[config.mk]
export PLATFORM = ihp-sg13g2
export DESIGN_NAME = instr_sequencer
export DESIGN_NICKNAME = d
export VERILOG_FILES = /design/src/rtl/instr_sequencer_pkg.sv /design/src/rtl/instr_sequencer_wait_timer.sv /design/src/rtl/instr_sequencer.sv
export SDC_FILE = /design/constraint.sdc
export NUM_CORES = 1
export LEC_CHECK = 0
export ABC_AREA = 1
export BUFFER_PORTS_ARGS = -buffer_cell sg13g2_buf_2
export CORE_MARGIN = 24
export CORE_UTILIZATION = 35
export DETAILED_ROUTE_END_ITERATION = 8
export GPL_TIMING_DRIVEN = 0
export SLEW_MARGIN = 20
export SYNTH_ARGS = -nofsm -noshare
export SYNTH_HDL_FRONTEND = slang
export SYNTH_SLANG_ARGS = --single-unit
[constraint.sdc]
create_clock -name i_clk -period 1.43 [get_ports i_clk]
set_clock_uncertainty 0.05 [all_clocks]
set_input_delay 0.143 -clock i_clk [delete_from_list [all_inputs] [get_ports i_clk]]
set_output_delay 0.143 -clock i_clk [all_outputs]
set_load 0.005 [all_outputs]
[src/rtl/instr_sequencer_pkg.sv]
// Shared definitions for the instruction sequencer: opcode map, ALU function codes,
// FSM state encoding and the opcode-to-class decode used by the control FSM.
package instr_sequencer_pkg;

    localparam int OPC_W = 4;
    localparam int REG_W = 3;
    localparam int CNT_W = 8;

    localparam logic [OPC_W-1:0] OP_NOP   = 4'h0;
    localparam logic [OPC_W-1:0] OP_ADD   = 4'h1;
    localparam logic [OPC_W-1:0] OP_SUB   = 4'h2;
    localparam logic [OPC_W-1:0] OP_AND   = 4'h3;
    localparam logic [OPC_W-1:0] OP_OR    = 4'h4;
    localparam logic [OPC_W-1:0] OP_XOR   = 4'h5;
    localparam logic [OPC_W-1:0] OP_NOT   = 4'h6;
    localparam logic [OPC_W-1:0] OP_MOV   = 4'h7;
    localparam logic [OPC_W-1:0] OP_LOAD  = 4'h8;
    localparam logic [OPC_W-1:0] OP_STORE = 4'h9;
    localparam logic [OPC_W-1:0] OP_JMP   = 4'hA;
    localparam logic [OPC_W-1:0] OP_BZ    = 4'hB;
    localparam logic [OPC_W-1:0] OP_HALT  = 4'hF;

    // ALU function codes share the opcode numbering, so alu_op is the opcode itself
    typedef enum logic [OPC_W-1:0] {
        ALU_NONE = 4'h0,
        ALU_ADD  = 4'h1,
        ALU_SUB  = 4'h2,
        ALU_AND  = 4'h3,
        ALU_OR   = 4'h4,
        ALU_XOR  = 4'h5,
        ALU_NOT  = 4'h6,
        ALU_MOV  = 4'h7
    } alu_fn_e;

    typedef enum logic [3:0] {
        ST_FETCH0 = 4'd0,
        ST_FETCH1 = 4'd1,
        ST_FETCH2 = 4'd2,
        ST_DECODE = 4'd3,
        ST_EX1    = 4'd4,
        ST_EX2    = 4'd5,
        ST_EX3    = 4'd6,
        ST_HALTED = 4'd7,
        ST_FAULT  = 4'd8
    } state_e;

    typedef enum logic [2:0] {
        CL_NOP,
        CL_ALU,
        CL_LOAD,
        CL_STORE,
        CL_JMP,
        CL_BZ,
        CL_HALT,
        CL_ILLEGAL
    } op_class_e;

    function automatic op_class_e classify(input logic [OPC_W-1:0] op);
        op_class_e cls;
        if (op == OP_NOP) begin
            cls = CL_NOP;
        end else if (op <= OP_MOV) begin
            cls = CL_ALU;
        end else begin
            case (op)
                OP_LOAD:  cls = CL_LOAD;
                OP_STORE: cls = CL_STORE;
                OP_JMP:   cls = CL_JMP;
                OP_BZ:    cls = CL_BZ;
                OP_HALT:  cls = CL_HALT;
                default:  cls = CL_ILLEGAL;
            endcase
        end
        return cls;
    endfunction

endpackage

[src/rtl/instr_sequencer_wait_timer.sv]
// Memory wait-state counter: counts cycles without mem_ready while a strobe is held
// and flags the cycle in which the wait limit is hit.
module instr_sequencer_wait_timer
    import instr_sequencer_pkg::*;
#(
    parameter int unsigned TIMEOUT = 16
) (
    input  logic i_clk,
    input  logic i_rst_n,
    input  logic i_active,
    input  logic i_mem_ready,
    output logic o_timeout
);

    localparam logic [CNT_W-1:0] LAST_WAIT = CNT_W'(TIMEOUT - 1);

    logic [CNT_W-1:0] r_cnt;

    always_ff @(posedge i_clk or negedge i_rst_n) begin
        if (!i_rst_n) begin
            r_cnt <= '0;
        end else if (!i_active) begin
            r_cnt <= '0;
        end else if (!i_mem_ready) begin
            r_cnt <= r_cnt + CNT_W'(1);
        end
    end

    // Fires on the cycle whose idle count would bring the total to TIMEOUT
    assign o_timeout = i_active && !i_mem_ready && (r_cnt == LAST_WAIT);

endmodule

[src/rtl/instr_sequencer.sv]
// Fetch/decode/execute control sequencer for the single-W-bus datapath.
// Moore FSM: all strobes decode from the state register plus the IR fields.
//
// state   | meaning
// FETCH0  | PC onto bus, load MAR
// FETCH1  | memory read, wait for mem_ready
// FETCH2  | MDR onto bus, load IR, increment PC
// DECODE  | branch on opcode, flag illegal opcodes
// EX1-EX3 | execute steps of the current instruction class
// HALTED  | HALT executed, sticky until reset
// FAULT   | memory timeout, sticky until reset
module instr_sequencer
    import instr_sequencer_pkg::*;
#(
    parameter int unsigned MEM_TIMEOUT      = 16,
    parameter bit          RESET_STATE_HALT = 1'b0
) (
    input  logic             i_clk,
    input  logic             i_rst_n,
    input  logic [OPC_W-1:0] i_opcode,
    input  logic [REG_W-1:0] i_rd,
    input  logic [REG_W-1:0] i_rs_1,
    input  logic [REG_W-1:0] i_rs_2,
    input  logic             i_s,
    input  logic             i_zero_flag,
    input  logic             i_mem_ready,
    output logic             o_pc_out,
    output logic             o_pc_inc,
    output logic             o_pc_in,
    output logic             o_mar_in,
    output logic             o_mdr_in,
    output logic             o_mdr_out,
    output logic             o_mem_rd,
    output logic             o_mem_wr,
    output logic             o_ir_in,
    output logic             o_reg_out_en,
    output logic [REG_W-1:0] o_reg_out_sel,
    output logic             o_reg_in_en,
    output logic [REG_W-1:0] o_reg_in_sel,
    output logic             o_a_in,
    output logic             o_c_in,
    output logic             o_c_out,
    output logic [OPC_W-1:0] o_alu_op,
    output logic             o_flag_we,
    output logic             o_halted,
    output logic             o_fault,
    output logic             o_illegal
);

    localparam state_e RESET_STATE = RESET_STATE_HALT ? ST_HALTED : ST_FETCH0;

    state_e    r_state;
    state_e    w_next;
    logic      r_boot;
    op_class_e w_cls;
    logic      w_wait;
    logic      w_timeout;

    assign w_cls = classify(i_opcode);

    always_comb begin
        w_wait = 1'b0;
        if (!r_boot) begin
            w_wait = (r_state == ST_FETCH1)
                  || ((r_state == ST_EX2) && (w_cls == CL_LOAD))
                  || ((r_state == ST_EX3) && (w_cls == CL_STORE));
        end
    end

    instr_sequencer_wait_timer #(
        .TIMEOUT (MEM_TIMEOUT)
    ) u_wait_timer (
        .i_clk       (i_clk),
        .i_rst_n     (i_rst_n),
        .i_active    (w_wait),
        .i_mem_ready (i_mem_ready),
        .o_timeout   (w_timeout)
    );

    always_comb begin
        w_next = r_state;
        if (w_wait) begin
            if (i_mem_ready) begin
                case (r_state)
                    ST_FETCH1: w_next = ST_FETCH2;
                    ST_EX2:    w_next = ST_EX3;
                    default:   w_next = ST_FETCH0;
                endcase
            end else if (w_timeout) begin
                w_next = ST_FAULT;
            end
        end else begin
            case (r_state)
                ST_FETCH0: w_next = ST_FETCH1;
                ST_FETCH2: w_next = ST_DECODE;
                ST_DECODE: begin
                    case (w_cls)
                        CL_NOP, CL_ILLEGAL: w_next = ST_FETCH0;
                        CL_HALT:            w_next = ST_HALTED;
                        default:            w_next = ST_EX1;
                    endcase
                end
                ST_EX1:    w_next = ((w_cls == CL_JMP) || (w_cls == CL_BZ)) ? ST_FETCH0 : ST_EX2;
                ST_EX2:    w_next = ST_EX3;
                ST_EX3:    w_next = ST_FETCH0;
                default:   w_next = r_state;
            endcase
        end
    end

    // r_boot holds every output low for the first cycle after reset release
    always_ff @(posedge i_clk or negedge i_rst_n) begin
        if (!i_rst_n) begin
            r_state <= RESET_STATE;
            r_boot  <= 1'b1;
        end else if (r_boot) begin
            r_boot  <= 1'b0;
        end else begin
            r_state <= w_next;
        end
    end

    always_comb begin
        o_pc_out      = 1'b0;
        o_pc_inc      = 1'b0;
        o_pc_in       = 1'b0;
        o_mar_in      = 1'b0;
        o_mdr_in      = 1'b0;
        o_mdr_out     = 1'b0;
        o_mem_rd      = 1'b0;
        o_mem_wr      = 1'b0;
        o_ir_in       = 1'b0;
        o_reg_out_en  = 1'b0;
        o_reg_out_sel = '0;
        o_reg_in_en   = 1'b0;
        o_reg_in_sel  = '0;
        o_a_in        = 1'b0;
        o_c_in        = 1'b0;
        o_c_out       = 1'b0;
        o_alu_op      = '0;
        o_halted      = 1'b0;
        o_fault       = 1'b0;
        o_illegal     = 1'b0;
        if (!r_boot) begin
            case (r_state)
                ST_FETCH0: begin
                    o_pc_out = 1'b1;
                    o_mar_in = 1'b1;
                end
                ST_FETCH1: o_mem_rd = 1'b1;
                ST_FETCH2: begin
                    o_mdr_out = 1'b1;
                    o_ir_in   = 1'b1;
                    o_pc_inc  = 1'b1;
                end
                ST_DECODE: o_illegal = (w_cls == CL_ILLEGAL);
                ST_EX1: begin
                    if ((w_cls == CL_ALU) || (w_cls == CL_LOAD) || (w_cls == CL_STORE)
                        || (w_cls == CL_JMP) || ((w_cls == CL_BZ) && i_zero_flag)) begin
                        o_reg_out_en  = 1'b1;
                        o_reg_out_sel = i_rs_1;
                    end
                    o_a_in   = (w_cls == CL_ALU);
                    o_mar_in = (w_cls == CL_LOAD) || (w_cls == CL_STORE);
                    o_pc_in  = (w_cls == CL_JMP) || ((w_cls == CL_BZ) && i_zero_flag);
                end
                ST_EX2: begin
                    if ((w_cls == CL_ALU) || (w_cls == CL_STORE)) begin
                        o_reg_out_en  = 1'b1;
                        o_reg_out_sel = i_rs_2;
                    end
                    if (w_cls == CL_ALU) begin
                        o_alu_op = i_opcode;
                        o_c_in   = 1'b1;
                    end
                    o_mdr_in = (w_cls == CL_STORE);
                    o_mem_rd = (w_cls == CL_LOAD);
                end
                ST_EX3: begin
                    if ((w_cls == CL_ALU) || (w_cls == CL_LOAD)) begin
                        o_reg_in_en  = 1'b1;
                        o_reg_in_sel = i_rd;
                    end
                    o_c_out   = (w_cls == CL_ALU);
                    o_mdr_out = (w_cls == CL_LOAD);
                    o_mem_wr  = (w_cls == CL_STORE);
                end
                ST_HALTED: o_halted = 1'b1;
                ST_FAULT:  o_fault  = 1'b1;
                default: ;
            endcase
        end
    end

    assign o_flag_we = o_c_in & i_s;

endmodule

=== Word-level counts from Yosys, hierarchy flattened ===
Cells that the tools add are included.
W data, S select, Z words.

* Bitwise gates (word level): 2
* Reduce and logical (&&, ||, !) cells: 22
* Order comparisons: 1
* Add/subtract/negate cells: 1
* Equality and inequality tests: 23
* Mux-type cells: 59

{| class="wikitable"
|+ Operator list
! cell !! number
|-
| $mux W1 || 33
|-
| $mux W3 || 9
|-
| $eq A4 B4 Y1 const B || 6
|-
| $mux W4 || 6
|-
| $pmux W4 S6 || 1
|-
| $pmux W3 S2 || 3
|-
| $eq A4 B3 Y1 const B || 4
|-
| $mux W8 || 2
|-
| $pmux W3 S5 || 1
|-
| $eq A3 B3 Y1 const B || 4
|-
| $logic_or A1 B1 Y1 || 10
|-
| $add A8 B1 Y8 const B || 1
|-
| $eq A4 B2 Y1 const B || 2
|-
| $eq A8 B4 Y1 const B || 1
|-
| $logic_not A4 Y1 || 2
|-
| $pmux W1 S2 || 4
|-
| $reduce_bool A7 Y1 || 1
|-
| $eq A3 B2 Y1 const B || 2
|-
| $logic_and A1 B1 Y1 || 5
|-
| $eq A4 B1 Y1 const B || 1
|-
| $le A4 B3 Y1 const B || 1
|-
| $eq A3 B1 Y1 const B || 1
|-
| $logic_not A3 Y1 || 1
|-
| $ne A3 B3 Y1 const B || 1
|-
| other kinds (6) || 6
|}

* Input bits: 18
* Output and inout port bits: 28
* Bits in registers: 13

=== Logic depth before layout (Yosys ltp) ===
Gate-level depths: netlist of run 1.

* Word-level depth: 14
* Mapped depth: 10

=== Hierarchy ===
A second synthesis of run 1 with hierarchy kept.

* Cells, all modules: 182
* Area, all modules: 2030.3 um2

{| class="wikitable"
|+ By module, submodules not included
! module !! cells each !! seq. area each (um2) !! area an instance (um2) !! times used
|-
| instr_sequencer || 135 || 244.9 || 1311.8 || 1
|-
| instr_sequencer_wait_timer || 47 || 391.9 || 718.5 || 1
|}

=== Worst setup path before layout of run 1 ===
OpenSTA, ideal clock, no wires.

* Path kind: register to register
* Start: register r_boot
* End: register r_state[1]
* Cell stages (with the launch flop): 9
* Setup slack: 404 ps
* Setup time: 117 ps
* Period minus slack after synthesis: 1026 ps
* Arrival: 859 ps
* Path through: dfrbpq_1 inv_2 nor3_2 nand2_2 nand2_2 nand3_1 nand2_2 nand2_1 nand2_1

* Longest elaborated chain between the ends: 5

{| class="wikitable"
|+ RTL lines
! what !! RTL line !! text
|-
| from (decl) || instr_sequencer.sv:54 || <nowiki>logic r_boot;</nowiki>
|-
| from (signal assigned) || instr_sequencer.sv:115 || <nowiki>r_boot <= 1'b1;</nowiki>
|-
| from (signal assigned) || instr_sequencer.sv:117 || <nowiki>r_boot <= 1'b0;</nowiki>
|-
| $mux W1 || instr_sequencer.sv:63 || <nowiki>if (!r_boot) begin</nowiki>
|-
| $logic_and A1 B1 Y1 (2 in series) || instr_sequencer_wait_timer.sv:30 || <nowiki>assign o_timeout = i_active && !i_mem_ready && (r_cnt == LAST_WAIT);</nowiki>
|-
| $ne A3 B3 Y1 (no source line) || - ||
|-
| $reduce_and A3 Y1 (no source line) || - ||
|-
| to (signal assigned) || instr_sequencer.sv:119 || <nowiki>r_state <= w_next;</nowiki>
|-
| to (decl) || instr_sequencer.sv:52 || <nowiki>state_e r_state;</nowiki>
|}

Parallel ways exist; a longest one is shown, timed or not.
A chain may end at the register's enable or synchronous reset.

=== Worst setup path in the final report of run 1 ===
* Start: register r_boot
* End: output port o_reg_in_sel[2]

* Longest elaborated chain between the ends: 1

{| class="wikitable"
|+ RTL lines
! what !! RTL line !! text
|-
| $mux W3 || instr_sequencer.sv:144 || <nowiki>if (!r_boot) begin</nowiki>
|-
| to (decl) || instr_sequencer.sv:39 || <nowiki>output logic [REG_W-1:0] o_reg_in_sel,</nowiki>
|}

Every way passes these cells.

==> results.txt, run 1 <==
Setup repair after global routing left no endpoint under its margin. With fillers left out, the area of the finished cells amounts to 0.00247 mm2. Yosys attributes the largest share of cell area to sg13g2_dfrbpq_1 33%, sg13g2_nand2_1 13%, sg13g2_nor2_1 9.0%. The maximum number of pins on one net before global-route repair came out at 9. The initial detailed-routing violation count came out at 32. The power density over cell area is 281 mW/mm2. The minimum clock period is 1310 ps. The worst setup path is of the flop to primary output kind. After clock tree synthesis, the clock-pin slew on the worst setup and hold paths is 50 ps. On the worst path, the slowest cell contributes a delay of 230 ps. The wire length on Metal4 is 13 um.

The worst hold path startpoint is i_mem_ready. Leaving out fill and tap cells, the most frequent cell in the layout is sg13g2_buf_2. Dividing the synthesized area by the synthesized cell count gives 11.4 um2. The height of the die came out at 122 um. The remaining antenna violation count after routing came out at 0. The die outline width is 122 um. The min-delay analysis places its worst path in the category input port to flop. The final-report setup violation count is 0.

The initial antenna violation count was 0. After global routing the overflow that remains totals 0. During I/O placement, the number of pins put on the boundary was 46. The clock tree from TritonCTS is built.

Hold timing on the final database bottoms out at a slack of 151 ps. The number of buffer and inverter stages on the critical path came out at 5. The final core utilization is 46.1%.

The detailed router placed 1186 vias in this run. The number of clock buffers inserted by TritonCTS is 3. The number of vias per cell after detailed routing came out at 5.25. The first global-routing pass estimated 7470 um of wire. Summed over all cells, the static leakage comes to 185 nW. After detailed routing, the wire length on Metal2 is 2770 um. The largest voltage drop on the vdd net is 0.00411 V. The count of buffers added on input and output ports is 44. The core outline area is 0.00534 mm2. The later pin in the worst-skew pair is clocked with a latency of 180 ps. The critical-path maximum fanout is 8. The row count is 19. The number of nets in the final layout came out at 245.

The CTS sink count is 13. In the layout the commonest cells are 45 x sg13g2_buf_2, 35 x sg13g2_nand2_1, 22 x sg13g2_nor2_1, 19 x sg13g2_inv_1. The final sum of negative setup slack came out at 0 ps. Global routing used 4.27% of the available tracks.

The overall die area came out at 0.0150 mm2. The total of flip-flops plus latches after synthesis came out at 13. The Yosys warning count is 1. The deepest clock path buffer count came out at 2.

Once placement completed, the tool counted placed cells totaling 217. After clock tree synthesis, the flow added hold-fix buffers numbering 0. The HPWL after detailed placement is 3950 um. The origin of the critical flop-to-flop path is r_boot. After detailed routing, the average wire length per cell comes to 21.0 um. The dominant delay contributor by cell family on the critical path is buffers and inverters. The headroom to the max-slew limit is 91.0%.

The top achievable clock speed is 0.763 GHz. In this run the worst setup path begins at r_boot. The sequential fraction of the synthesis area came out at 32.8%. The number of H-tree branching levels is 1.

The number of max-fanout violations in the final report is 0. The transition time at the pin with the least slew margin is 226 ps. Among all stages on the critical path, the largest delay is contributed by sg13g2_dfrbpq_2. The post-detailed-placement cell area is 0.00236 mm2. The share of final-layout standard cells stronger than drive strength 1 is 33.2%. The share of the clock period used by the worst path after layout came out at 91.6%. The number of global-route vias before repair was 1196. CTS placed an instance of sg13g2_buf_4 at the clock tree root.

Summing every instance area after synthesis gives 0.00194 mm2. Traced cell by cell, the critical path runs through inv_2, buf_2, nor3_2, inv_1, a21oi_1, inv_1, nor2b_1, buf_2. The arrival time of data at the critical path endpoint came out at 1120 ps. The number of diodes added for antenna fixing came out at 0.

The count of pins over their slew limit is 0. The detailed-routed wire length on Metal3 came out at 1970 um. The number of instances in the synthesized netlist came out at 170. The initial standard-cell utilization of the core came out at 36.3%. The top cell type's share of synthesized area came out at 32.8%. For the worst setup path, the data required time is 1240 ps. The number of non-filler instances in the completed layout is 226.

The overall routed net length is 4750 um. The number of distinct library cells after synthesis is 26. The post-synthesis net count is 188. The final routed DRC violation total came out at 0. STA classifies the critical path startpoint as a flop. The placer congestion estimate is 0.540. The flow ran to the end, and the final reports show no timing, DRC or antenna violations.

The count of final hold-check violations came out at 0. Relative to the synthesized area, the layout overhead comes to 27.1%. The first-pass iteration count of the detailed router is 4. The number of maximum-capacitance violations is 0. Summed over all instances, the cell type with the most area after synthesis is sg13g2_dfrbpq_1. The tap cell instance count came out at 0.

The type of element capturing the critical path is a primary output.
-- power breakdown --
| part | total (mW) | switching (mW) | internal [mW] |
|---|---|---|---|
| Clock | 0.154 | 0.0747 | 0.0794 |
| Combinational | 0.0497 | 0.0273 | 0.0224 |
| Sequential | 0.489 | 0.00152 | 0.487 |
| Total | 0.693 | 0.103 | 0.589 |
-- cell families (layout without fill, tap and decap cells) --
| family | Yosys count | count (layout) | synth area share (%) |
|---|---|---|---|
| AOI/OAI and AO/OA | 17 | 17 | 8.32 |
| other | 2 | 2 | 0.748 |
| DFF | 13 | 13 | 32.8 |
| xor gates and xnor gates | 2 | 2 | 1.50 |
| buffers and inverters | 26 | 82 | 8.05 |
| and+or+nand+nor | 110 | 110 | 48.6 |
-- path summary, 6_finish.rpt --
path                       slack, ps  cells past startpoint                    end
setup / recovery                 120                      8        o_reg_in_sel[2]
hold / removal                   150                      3  u_wait_timer.r_cnt[0]
setup reg to reg                 210                      9             r_state[0]
hold reg to reg                  240                      2  u_wait_timer.r_cnt[1]
max in group asynchronous        970                      2             r_state[0]
min in group asynchronous        250                      2             r_state[1]
-- final cells by class --
cell class	count	area (um2)
buffer	2	14.5
multi-input combinational	129	1140
clock inverter	1	5.44
sequential	13	644
inverter	24	145
clock buffer	3	43.5
fill	364	2880
tie	2	14.5
timing repair buffer	52	459
-- flip-flops by register name, indices dropped and copies added (netlist names) --
name / flops
u_wait_timer.r_cnt: 8
r_boot: 1
r_state: 4
-- tightest hold or removal path, delay by kind of cell --
family / cells / cell delay, ps
XOR/XNOR: 1 / 80
buffers and inverters: 1 / 80
AND/OR/NAND/NOR: 1 / 40
-- routing by layer --
metal	GRT usage, %	vias up	share of wire, %
Metal1	-	656	-
Metal2	11.2	524	58
Metal3	6.45	6	41
Metal4	0	0	0.27
Metal5	0	-	0
-- timing repair --
| action | in CTS | in global routing |
|---|---|---|
| endpoints found under the setup margin | 3 | 20 |
| pin swaps | 0 | 0 |
| setup buffers | 0 | 5 |
| resized for setup | 3 | 6 |
-- synth_stat cells --
cell type	instances
sg13g2_nor2b_1	6
sg13g2_nor4_1	2
sg13g2_dfrbpq_1	13
sg13g2_buf_1	2
sg13g2_nor2_2	2
sg13g2_a22oi_1	1
sg13g2_nand2_2	8
sg13g2_tielo	1
sg13g2_xnor2_1	1
sg13g2_and3_1	1
sg13g2_nor2_1	24
sg13g2_xor2_1	1
sg13g2_inv_2	3
sg13g2_nor3_2	2
sg13g2_and2_1	1
sg13g2_o21ai_1	4
sg13g2_nand2b_1	5
sg13g2_a21oi_1	11
sg13g2_a221oi_1	1
sg13g2_inv_4	1
sg13g2_nand2_1	35
sg13g2_nor3_1	11
sg13g2_tiehi	1
sg13g2_nor2b_2	3
sg13g2_nand3_1	10
sg13g2_inv_1	20
-- metrics by stage --
stage | setup slack [ps] | total power, mW
finish | 120 | 0.693
global route | 1.44 | 0.717
CTS | 17.4 | 0.693
global placement | 174 | 0.540
floorplan | 404 | 0.513
detailed placement | 104 | 0.543
(Power assumes the default switching activity.)
==> run 2: changes to the inputs <==
ABC_AREA = not set   (was 1)
==> run 2 against run 1 <==
Effect of this change:
- via count is 4.0% higher
- cell area up 0.22%
- total power increased by 93%
- worst hold slack got worse by 70 ps
==> results.txt, run 2 <==
The flow ran to the end, and the final reports show no timing, DRC or antenna violations. The worst hold margin is 81.1 ps (-70.0 ps). The count of pins over their slew limit came out at 0 (unchanged). The top cell type's share of synthesized area is 34.0% (+1.2 points). The number of instances in the synthesized netlist was 144 (-15%).

The first-pass iteration count of the detailed router is 4 (unchanged). For this design, the slowest cell found on the critical path is sg13g2_dfrbpq_2. The parity-gate share of the synthesized area counting xor and xnor cells is 5.43% (+3.9 points).

The flip-flop count of the largest register, all copies and words added is 8 (unchanged). The number of maximum-capacitance violations came out at 0 (unchanged). The internal power consumption is 0.902 mW (+53%). The dominant delay contributor by cell family on the critical path is simple AND/OR/NAND/NOR gates.

The fill cell instance count of the final layout came out at 326 (-10%). Among all flip-flop cells after synthesis, the most frequent one is sg13g2_dfrbpq_1. The library cells used most frequently in the layout, excluding fill and tap cells, are 47 x sg13g2_buf_2, 16 x sg13g2_nor2_1, 13 x sg13g2_buf_1. TritonCTS built the clock tree.

The row count came out at 18 (-1). The top achievable clock speed came out at 0.748 GHz (-2.0%). The later-pin clock latency in the skew report is 170 ps (about the same).

The multi-input gate area in the final layout is 0.00115 mm2 (+1.1%). The routed wire length per instance came to 26.2 um (+25%). The arrival time of data at the critical path endpoint came out at 1140 ps (+20 ps). The mux cell area share after synthesis came out at 0% (unchanged). The netlist area before placement is 0.00187 mm2 (-3.6%).

The average cell area after synthesis is 13.0 um2 (+14%). The commonest cells after synthesis are 17 x sg13g2_nor2_1, 13 x sg13g2_dfrbpq_1, 11 x sg13g2_nand2_1, 11 x sg13g2_nand3_1. Traced cell by cell, the critical path runs through nor2b_2, nand3_1, a21oi_2, a22oi_1, nor2b_1, buf_2. The CTS sink count came out at 13 (unchanged). The top-level port count is 46 (unchanged). The minimum setup slack after placement came out at 103 ps (-0.362 ps).

The deepest clock path buffer count came out at 2 (unchanged). The number of distinct library cells after synthesis came out at 30 (+15%). The die outline width came to 121 um (-1.1%).

The count of final hold-check violations is 0 (unchanged). The overall die area is 0.0147 mm2 (-2.2%). The HPWL after detailed placement came out at 4350 um (+10%). The minimum clock period is 1340 ps (+26.5 ps). The final worst slack came out at 93.1 ps (-26.5 ps). The Yosys warning count is 1 (unchanged). The number of diodes added for antenna fixing came out at 0 (unchanged).

The largest voltage drop on the vdd net is 0.00658 V (+60%). The vias after detailed routing came out at 1233 (+4.0%). The maximum number of pins on one net before global-route repair came out at 9 (unchanged). In the final layout, the registers with the most flip-flops are u_wait_timer.r_cnt (8), r_state (4), r_boot (1).

The tap cell instance count came to 0 (unchanged). The clock-pin slew reported for the worst setup and hold paths after clock tree synthesis came out at 50 ps (about the same). The count of input and output buffers is 44 (unchanged). The delay of the slowest critical-path stage is 220 ps (about the same). The number of nets in the final layout came out at 224 (-8.6%).

The power density over cell area came out at 542 mW/mm2 (+93%). The complex-gate fraction of the synthesized area is 14.7% (+6.4 points). The aggregate global routing overflow is 0 (unchanged). The most common cell in the netlist is sg13g2_nor2_1.

The combined flip-flop and latch cell area is 640 um2 (-0.56%). The path class of the tightest hold or removal check is input port to flop. The global-route wire length before repair came out at 8030 um (+7.4%).

The height of the die is 121 um (-1.1%). The initial detailed-routing violation count came out at 137 (+330%). The data required time of the worst path is 1240 ps (about the same).

The library cell used most frequently in the layout, excluding fill and tap cells, is sg13g2_buf_2. The total power draw is 1.34 mW (+93%). The final instance area came out at 0.00247 mm2 (+0.22%). The fraction of the mapped netlist area in simple logic gates is 40.0% (-8.6 points). The number of clock buffers inserted by TritonCTS is 3 (unchanged). Setup repair after global routing could not meet its margin everywhere.

The total global routing track utilization came out at 4.99% (+0.71 points). The sequential fraction of the synthesis area came out at 34.0% (+1.2 points). The power dissipated by switching net loads was 0.438 mW (+320%). The share of final-layout standard cells stronger than drive strength 1 came to 32.2% (-0.99 points). The type of element capturing the critical path is a primary output. The critical path is of the flop to primary output type.

By area, the combinational part of the netlist is dominated by simple AND/OR/NAND/NOR gates. The count of hold-fix buffers inserted at cts came to 0 (unchanged). The final-report setup violation count is 0 (unchanged). The initial standard-cell utilization of the core is 37.7% (+1.4 points). The register with the most flip-flops in the final layout is u_wait_timer.r_cnt. The placer congestion estimate came out at 0.559 (+3.6%). The total of flip-flops plus latches after synthesis is 13 (unchanged).

The number of H-tree branching levels came out at 1 (unchanged). The number of global-route vias before repair came to 1173 (-1.9%). The number of buffer and inverter stages on the critical path came out at 1 (-4). The initial antenna violation count is 0 (unchanged).

The tree is rooted in a sg13g2_buf_4. The portion of total power attributed to sequential cells is 47.0% (-24 points). The portion of total power attributed to the clock network is 11.5% (-11 points). The leakage power is 163 nW (-12%). The post-synthesis net count is 162 (-14%). The overall routed net length is 5380 um (+13%). The remaining antenna violation count after routing is 0 (unchanged). Relative to the synthesized area, the layout overhead comes to 32.1%. The headroom to the max-slew limit was 86.1% (-4.9 points). The number of max-fanout violations in the final report is 0 (unchanged). The switching share of power came out at 32.7% (+18 points).

The type of origin of the critical path is a flop. The number of vias per cell after detailed routing is 6.01 (+15%). Sorting the synthesized cells by area gives the leading types as sg13g2_dfrbpq_1 34%, sg13g2_nor2_1 6.6%, sg13g2_nand3_1 5.3%. The final routed DRC violation total came out at 0 (unchanged). The share of the clock period used by the worst path after layout was 93.5% (+1.9 points). The relative contribution of combinational cells to total power came out at 41.5% (+34 points). The post-detailed-placement cell area is 0.00231 mm2 (-2.3%). The transition time at the pin with the least slew margin came to 348 ps (+122 ps). The core outline area was 0.00496 mm2 (-7.1%). The cell taking the most area after synthesis is sg13g2_dfrbpq_1. The critical-path maximum fanout came out at 8 (unchanged).
==> run 2: changes by cell type after synthesis, moves of 4 or more <==
cell / change
sg13g2_and2_1: +8
sg13g2_nand2_1: -24
sg13g2_a22oi_1: +6
sg13g2_a21oi_1: -6
sg13g2_inv_1: -11
sg13g2_nand2_2: -8
sg13g2_a21o_1: +7
sg13g2_xor2_1: +4
sg13g2_nor2_1: -7
==> run 2: worst register-to-register path: cells and delay by family (launching register included) <==
family                 cells  stage delay [ps]
AOI/OAI and AO/OA          4              720
buffers and inverters      1              110
DFF                        1              220
and+or+nand+nor            1              130
==> run 2: cells by family (layout without fill, tap and decap cells) <==
family	Yosys count	count (layout)
DFF	13	13
buffers and inverters	15	76
other	2	2
AOI/OAI and AO/OA	25	25
xor gates and xnor gates	7	7
and+or+nand+nor	82	82
==> run 2: what timing repair did <==
item	in CTS	in global routing
resized for setup	2	11
pin swaps	0	4
endpoints found under the hold margin	0	0
setup buffers	1	7
endpoints found under the setup margin	7	19
==> run 2: worst paths after layout <==
kind | from | to | slack (ps) | cells after the start
max | r_state[2] | o_reg_out_sel[2] | 90 | 6
min | i_mem_ready | r_state[3] | 80 | 2
max reg2reg | r_state[2] | r_state[2] | 110 | 6
min reg2reg | u_wait_timer.r_cnt[0] | u_wait_timer.r_cnt[0] | 290 | 2
max in group asynchronous | i_rst_n | r_state[0] | 970 | 2
min in group asynchronous | i_rst_n | u_wait_timer.r_cnt[4] | 250 | 2
==> run 2: metrics by stage <==
step	TNS, ps	util, %	std cells
2_1_floorplan	0	-	144
3_3_place_gp	0	45.7	188
3_5_place_dp	0	46.5	193
4_1_cts	0	47.8	198
5_1_grt	-18.3	49.8	205
6_report	0	49.8	205
==> run 2: layout make-up <==
cell class | instances | share of cell area [%]
plain buffers | 6 | 1.91
clock buffers | 3 | 1.76
clock inverters | 1 | 0.220
inverters | 9 | 2.06
multi-input cells | 114 | 46.6
flip-flops and latches | 13 | 25.9
tie cells | 2 | 0.587
repair buffers | 57 | 20.9
==> run 2: routing by layer <==
metal / wire (um) / track usage (%)
Metal5: 0 / 0
Metal4: 273 / 0.0975
Metal3: 2270 / 7.09
Metal2: 2830 / 13.5
==> run 2: power groups by stage <==
stage | Sequential [mW] | Combinational [mW] | Clock [mW]
after floorplan | 0.617 | 0.307 | 0
after global placement | 0.631 | 0.446 | 0
after detailed placement | 0.632 | 0.474 | 0
after CTS | 0.626 | 0.482 | 0.159
after global routing | 0.634 | 0.607 | 0.176
final | 0.629 | 0.556 | 0.155
==> run 3: changes to the inputs <==
CELL_PAD_IN_SITES_DETAIL_PLACEMENT = 1   (was not set)
CELL_PAD_IN_SITES_GLOBAL_PLACEMENT = 2   (was not set)
CORE_UTILIZATION = 29   (was 35)
PLACE_DENSITY_LB_ADDON = 0.1   (was not set)
SYNTH_HIERARCHICAL = 1   (was not set)
==> run 3 against run 2 <==
Effect of this change:
- the flow now finishes with violations (setup timing)
- synthesized area increased by 4.8%
- global-route usage decreased by 0.15 points
- clock-buffer cell count unchanged
- total power decreased by 48%
- largest power group unchanged
- sequential share of layout area decreased by 2.6 points
- worst hold slack improved by 57 ps
==> results.txt, run 3 <==
The detailed-routed wire length on Metal3 was 2520 um (+11%). The number of global-route vias before repair is 1414 (+21%). The flip-flop count of the largest register, all copies and words added came out at 8 (unchanged).

The worst setup path is of the flop to flop kind. The global-route wire length before repair came to 9590 um (+19%). The overall routed net length came out at 6010 um (+12%).

The HPWL after detailed placement is 4670 um (+7.3%). The kind of cell with the highest combined delay along the critical path is simple AND/OR/NAND/NOR gates. The data required time of the worst path came out at 1430 ps (+190 ps). The netlist area before placement is 0.00196 mm2 (+4.8%).

The initial standard-cell utilization of the core came out at 30.1% (-7.6 points). The post-synthesis net count is 168 (+3.7%). The largest voltage drop on the vdd net is 0.00562 V (-15%). The top-level port count came out at 46 (unchanged). The critical path goes through nand3b_1, nor2_2, a22oi_1, inv_2, buf_8, nand2b_1, nor4_2, and2_2, o21ai_1, mux2_2, mux2_1.

The final worst slack came out at -100 ps (-193 ps). The top achievable clock speed is 0.654 GHz (-13%). sg13g2_dfrbpq_1 takes more of the synthesized area than any other cell. The deepest clock path buffer count came out at 2 (unchanged). The maximum number of pins on one net before global-route repair is 9 (unchanged). The largest registers in the layout are u_wait_timer/r_cnt (8), r_state (4), r_boot (1). The complex-gate fraction of the synthesized area was 12.6% (-2.2 points). The count of input and output buffers came out at 44 (unchanged). The wire length on Metal4 was 15 um (-95%). The worst hold margin is 139 ps (+57.4 ps). The area growth from synthesis to layout is 41.2%. The count of pins over their slew limit was 0 (unchanged). The total of flip-flops plus latches after synthesis is 13 (unchanged). TritonCTS built the clock tree. The vias after detailed routing is 1279 (+3.7%). The top cell type's share of synthesized area came out at 32.5% (-1.6 points).

Setup repair after global routing could not meet its margin everywhere. The minimum setup slack after placement is -485 ps (-589 ps). The height of the die came out at 130 um (+7.5%). The type of element capturing the critical path is a flop. The final sum of negative setup slack was -283 ps (-283 ps). The arrival time of data at the critical path endpoint came out at 1530 ps (+390 ps). The total power draw is 0.696 mW (-48%). The CTS sink count was 13 (unchanged). The post-detailed-placement cell area is 0.00241 mm2 (+4.3%).

The number of H-tree branching levels came out at 1 (unchanged). The wire length on Metal2 came out at 3480 um (+23%). The clock-pin slew reported for the worst setup and hold paths after clock tree synthesis came out at 50 ps (about the same). The delay of the slowest critical-path stage is 200 ps (-20 ps).

The initial detailed-routing violation count is 39 (-72%). The most common cell in the netlist is sg13g2_nor2_1. The fraction of the mapped netlist area in simple logic gates came out at 39.5% (-0.46 points). The core outline area is 0.00652 mm2 (+31%). The placer congestion estimate came out at 0.579 (+3.6%).

The critical-path maximum fanout is 4 (-4). The checks that failed: setup timing. The number of max-fanout violations in the final report is 0 (unchanged). The mux cell area share after synthesis was 5.64% (+5.6 points).

In the layout the commonest cells are 46 x sg13g2_buf_2, 38 x sg13g2_buf_1, 13 x sg13g2_nor2_1, 11 x sg13g2_and2_1. The parity-gate share of the synthesized area counting xor and xnor cells is 2.22% (-3.2 points). The number of buffer and inverter stages on the critical path was 2 (+1). The flip-flop cell with the highest count after synthesis is sg13g2_dfrbpq_1. Ranked by flip-flop count, first place goes to u_wait_timer/r_cnt. The number of placed instances with taps included came out at 200 (+3.6%). The number of distinct library cells after synthesis is 34 (+13%).

The final core utilization came out at 42.5% (-7.3 points). The remaining antenna violation count after routing is 0 (unchanged). The clock root buffer master is sg13g2_buf_4.

The power density over cell area came out at 251 mW/mm2 (-54%). The minimum clock period is 1530 ps (+193 ps). The min-delay analysis places its worst path in the category input port to flop. The count of final hold-check violations came to 0 (unchanged). The share of final-layout standard cells stronger than drive strength 1 came out at 35.0% (+2.8 points).

The final-report setup violation count came out at 3 (+3). The sequential fraction of the synthesis area is 32.5% (-1.6 points). The Yosys warning count came out at 4 (+3). The row count is 21 (+3).

The die outline width came to 130 um (+7.5%). The total global routing track utilization came out at 4.84% (-0.15 points). The number of nets in the final layout came out at 253 (+13%). STA classifies the critical path startpoint as a flop. The number of non-filler instances in the completed layout came out at 234 (+14%). The number of diodes added for antenna fixing is 0 (unchanged).

The run finished, with violations left. The share of the clock period used by the worst path after layout is 107% (+14 points). The headroom to the max-slew limit is 89.6% (+3.5 points). The tap cell instance count is 0 (unchanged). The first-pass iteration count of the detailed router is 4 (unchanged). Ranked by instance count, the synthesized netlist is headed by 18 x sg13g2_nor2_1, 13 x sg13g2_dfrbpq_1, 12 x sg13g2_and2_1, 12 x sg13g2_nand2_1, 11 x sg13g2_inv_1. The standard cell with the maximum stage delay on the critical path is sg13g2_dfrbpq_2. The largest family of logic cells by synthesized area is simple AND/OR/NAND/NOR gates.

The average cell area after synthesis is 13.1 um2 (+0.66%). The final instance area came to 0.00277 mm2 (+12%). The number of instances in the synthesized netlist is 150 (+4.2%). The number of maximum-capacitance violations is 0 (unchanged). The final routed DRC violation total is 0 (unchanged). The number of clock buffers inserted by TritonCTS is 3 (unchanged). The later-pin clock latency in the skew report came out at 170 ps (about the same). The routed wire length per instance came to 25.7 um (-2.1%).

The transition time at the pin with the least slew margin came out at 260 ps (-88.0 ps). Yosys attributes the largest share of cell area to sg13g2_dfrbpq_1 32%, sg13g2_nor2_1 6.7%, sg13g2_and2_1 5.6%. The aggregate global routing overflow came to 0 (unchanged). The initial antenna violation count was 0 (unchanged).

The overall die area is 0.0170 mm2 (+16%). Leaving out fill and tap cells, the most frequent cell in the layout is sg13g2_buf_2. The leakage power came out at 221 nW (+36%). The number of vias per cell after detailed routing is 5.47 (-9.1%).
run 3: cell count changes after synthesis, sizes merged, moves of 2 or more:
cell,change
nand3b,+2
nand2b,+6
and2,+3
nand3,-6
xor2,-5
nor2b,-3
a21o,-4
inv,+3
mux2,+6
o21ai,+4
run 3: where the power goes:
| part | switching (mW) | internal (mW) |
|---|---|---|
| Combinational | 0.0302 | 0.0234 |
| Clock | 0.0748 | 0.0795 |
| Sequential | 0.00103 | 0.487 |
| Total | 0.106 | 0.590 |
run 3: cell families after synthesis:
group | count (synthesis)
AND/OR/NAND/NOR | 84
XOR/XNOR | 3
multiplexers | 6
buffers and inverters | 18
flip-flops | 13
AO/OA/AOI/OAI | 24
other | 2
run 3: repair_timing:
item,CTS,global route
setup buffers,30,16
pin swaps,7,11
endpoints found under the hold margin,0,0
hold buffers,0,0
setup endpoints to repair,23,22
gates resized for setup,21,11
run 3: final cells by class:
type                    instances  area, um2
flip-flops and latches         13        646
inverters                      12       70.8
clock buffers                   3       43.5
fillers                       504       3750
clock inverters                 1       5.44
repair buffers                 81        688
tie cells                       2       14.5
multi-input cells             117       1260
plain buffers                   5       43.5
run 3: layer usage:
metal	share of wire, %	track usage (%)
Metal2	58	12.6
Metal3	42	7.33
Metal4	0.25	0
Metal5	0	0
run 3: final timing paths:
check	startpoint	end	slack (ps)	cells after the start
min in group asynchronous	i_rst_n	u_wait_timer/r_cnt[6]	280	2
min reg2reg	u_wait_timer/r_cnt[6]	u_wait_timer/r_cnt[6]	280	2
max in group asynchronous	i_rst_n	r_state[3]	930	2
max	r_state[0]	r_state[0]	-100	11
max reg2reg	r_state[0]	r_state[0]	-100	11
min	i_mem_ready	r_state[3]	140	2
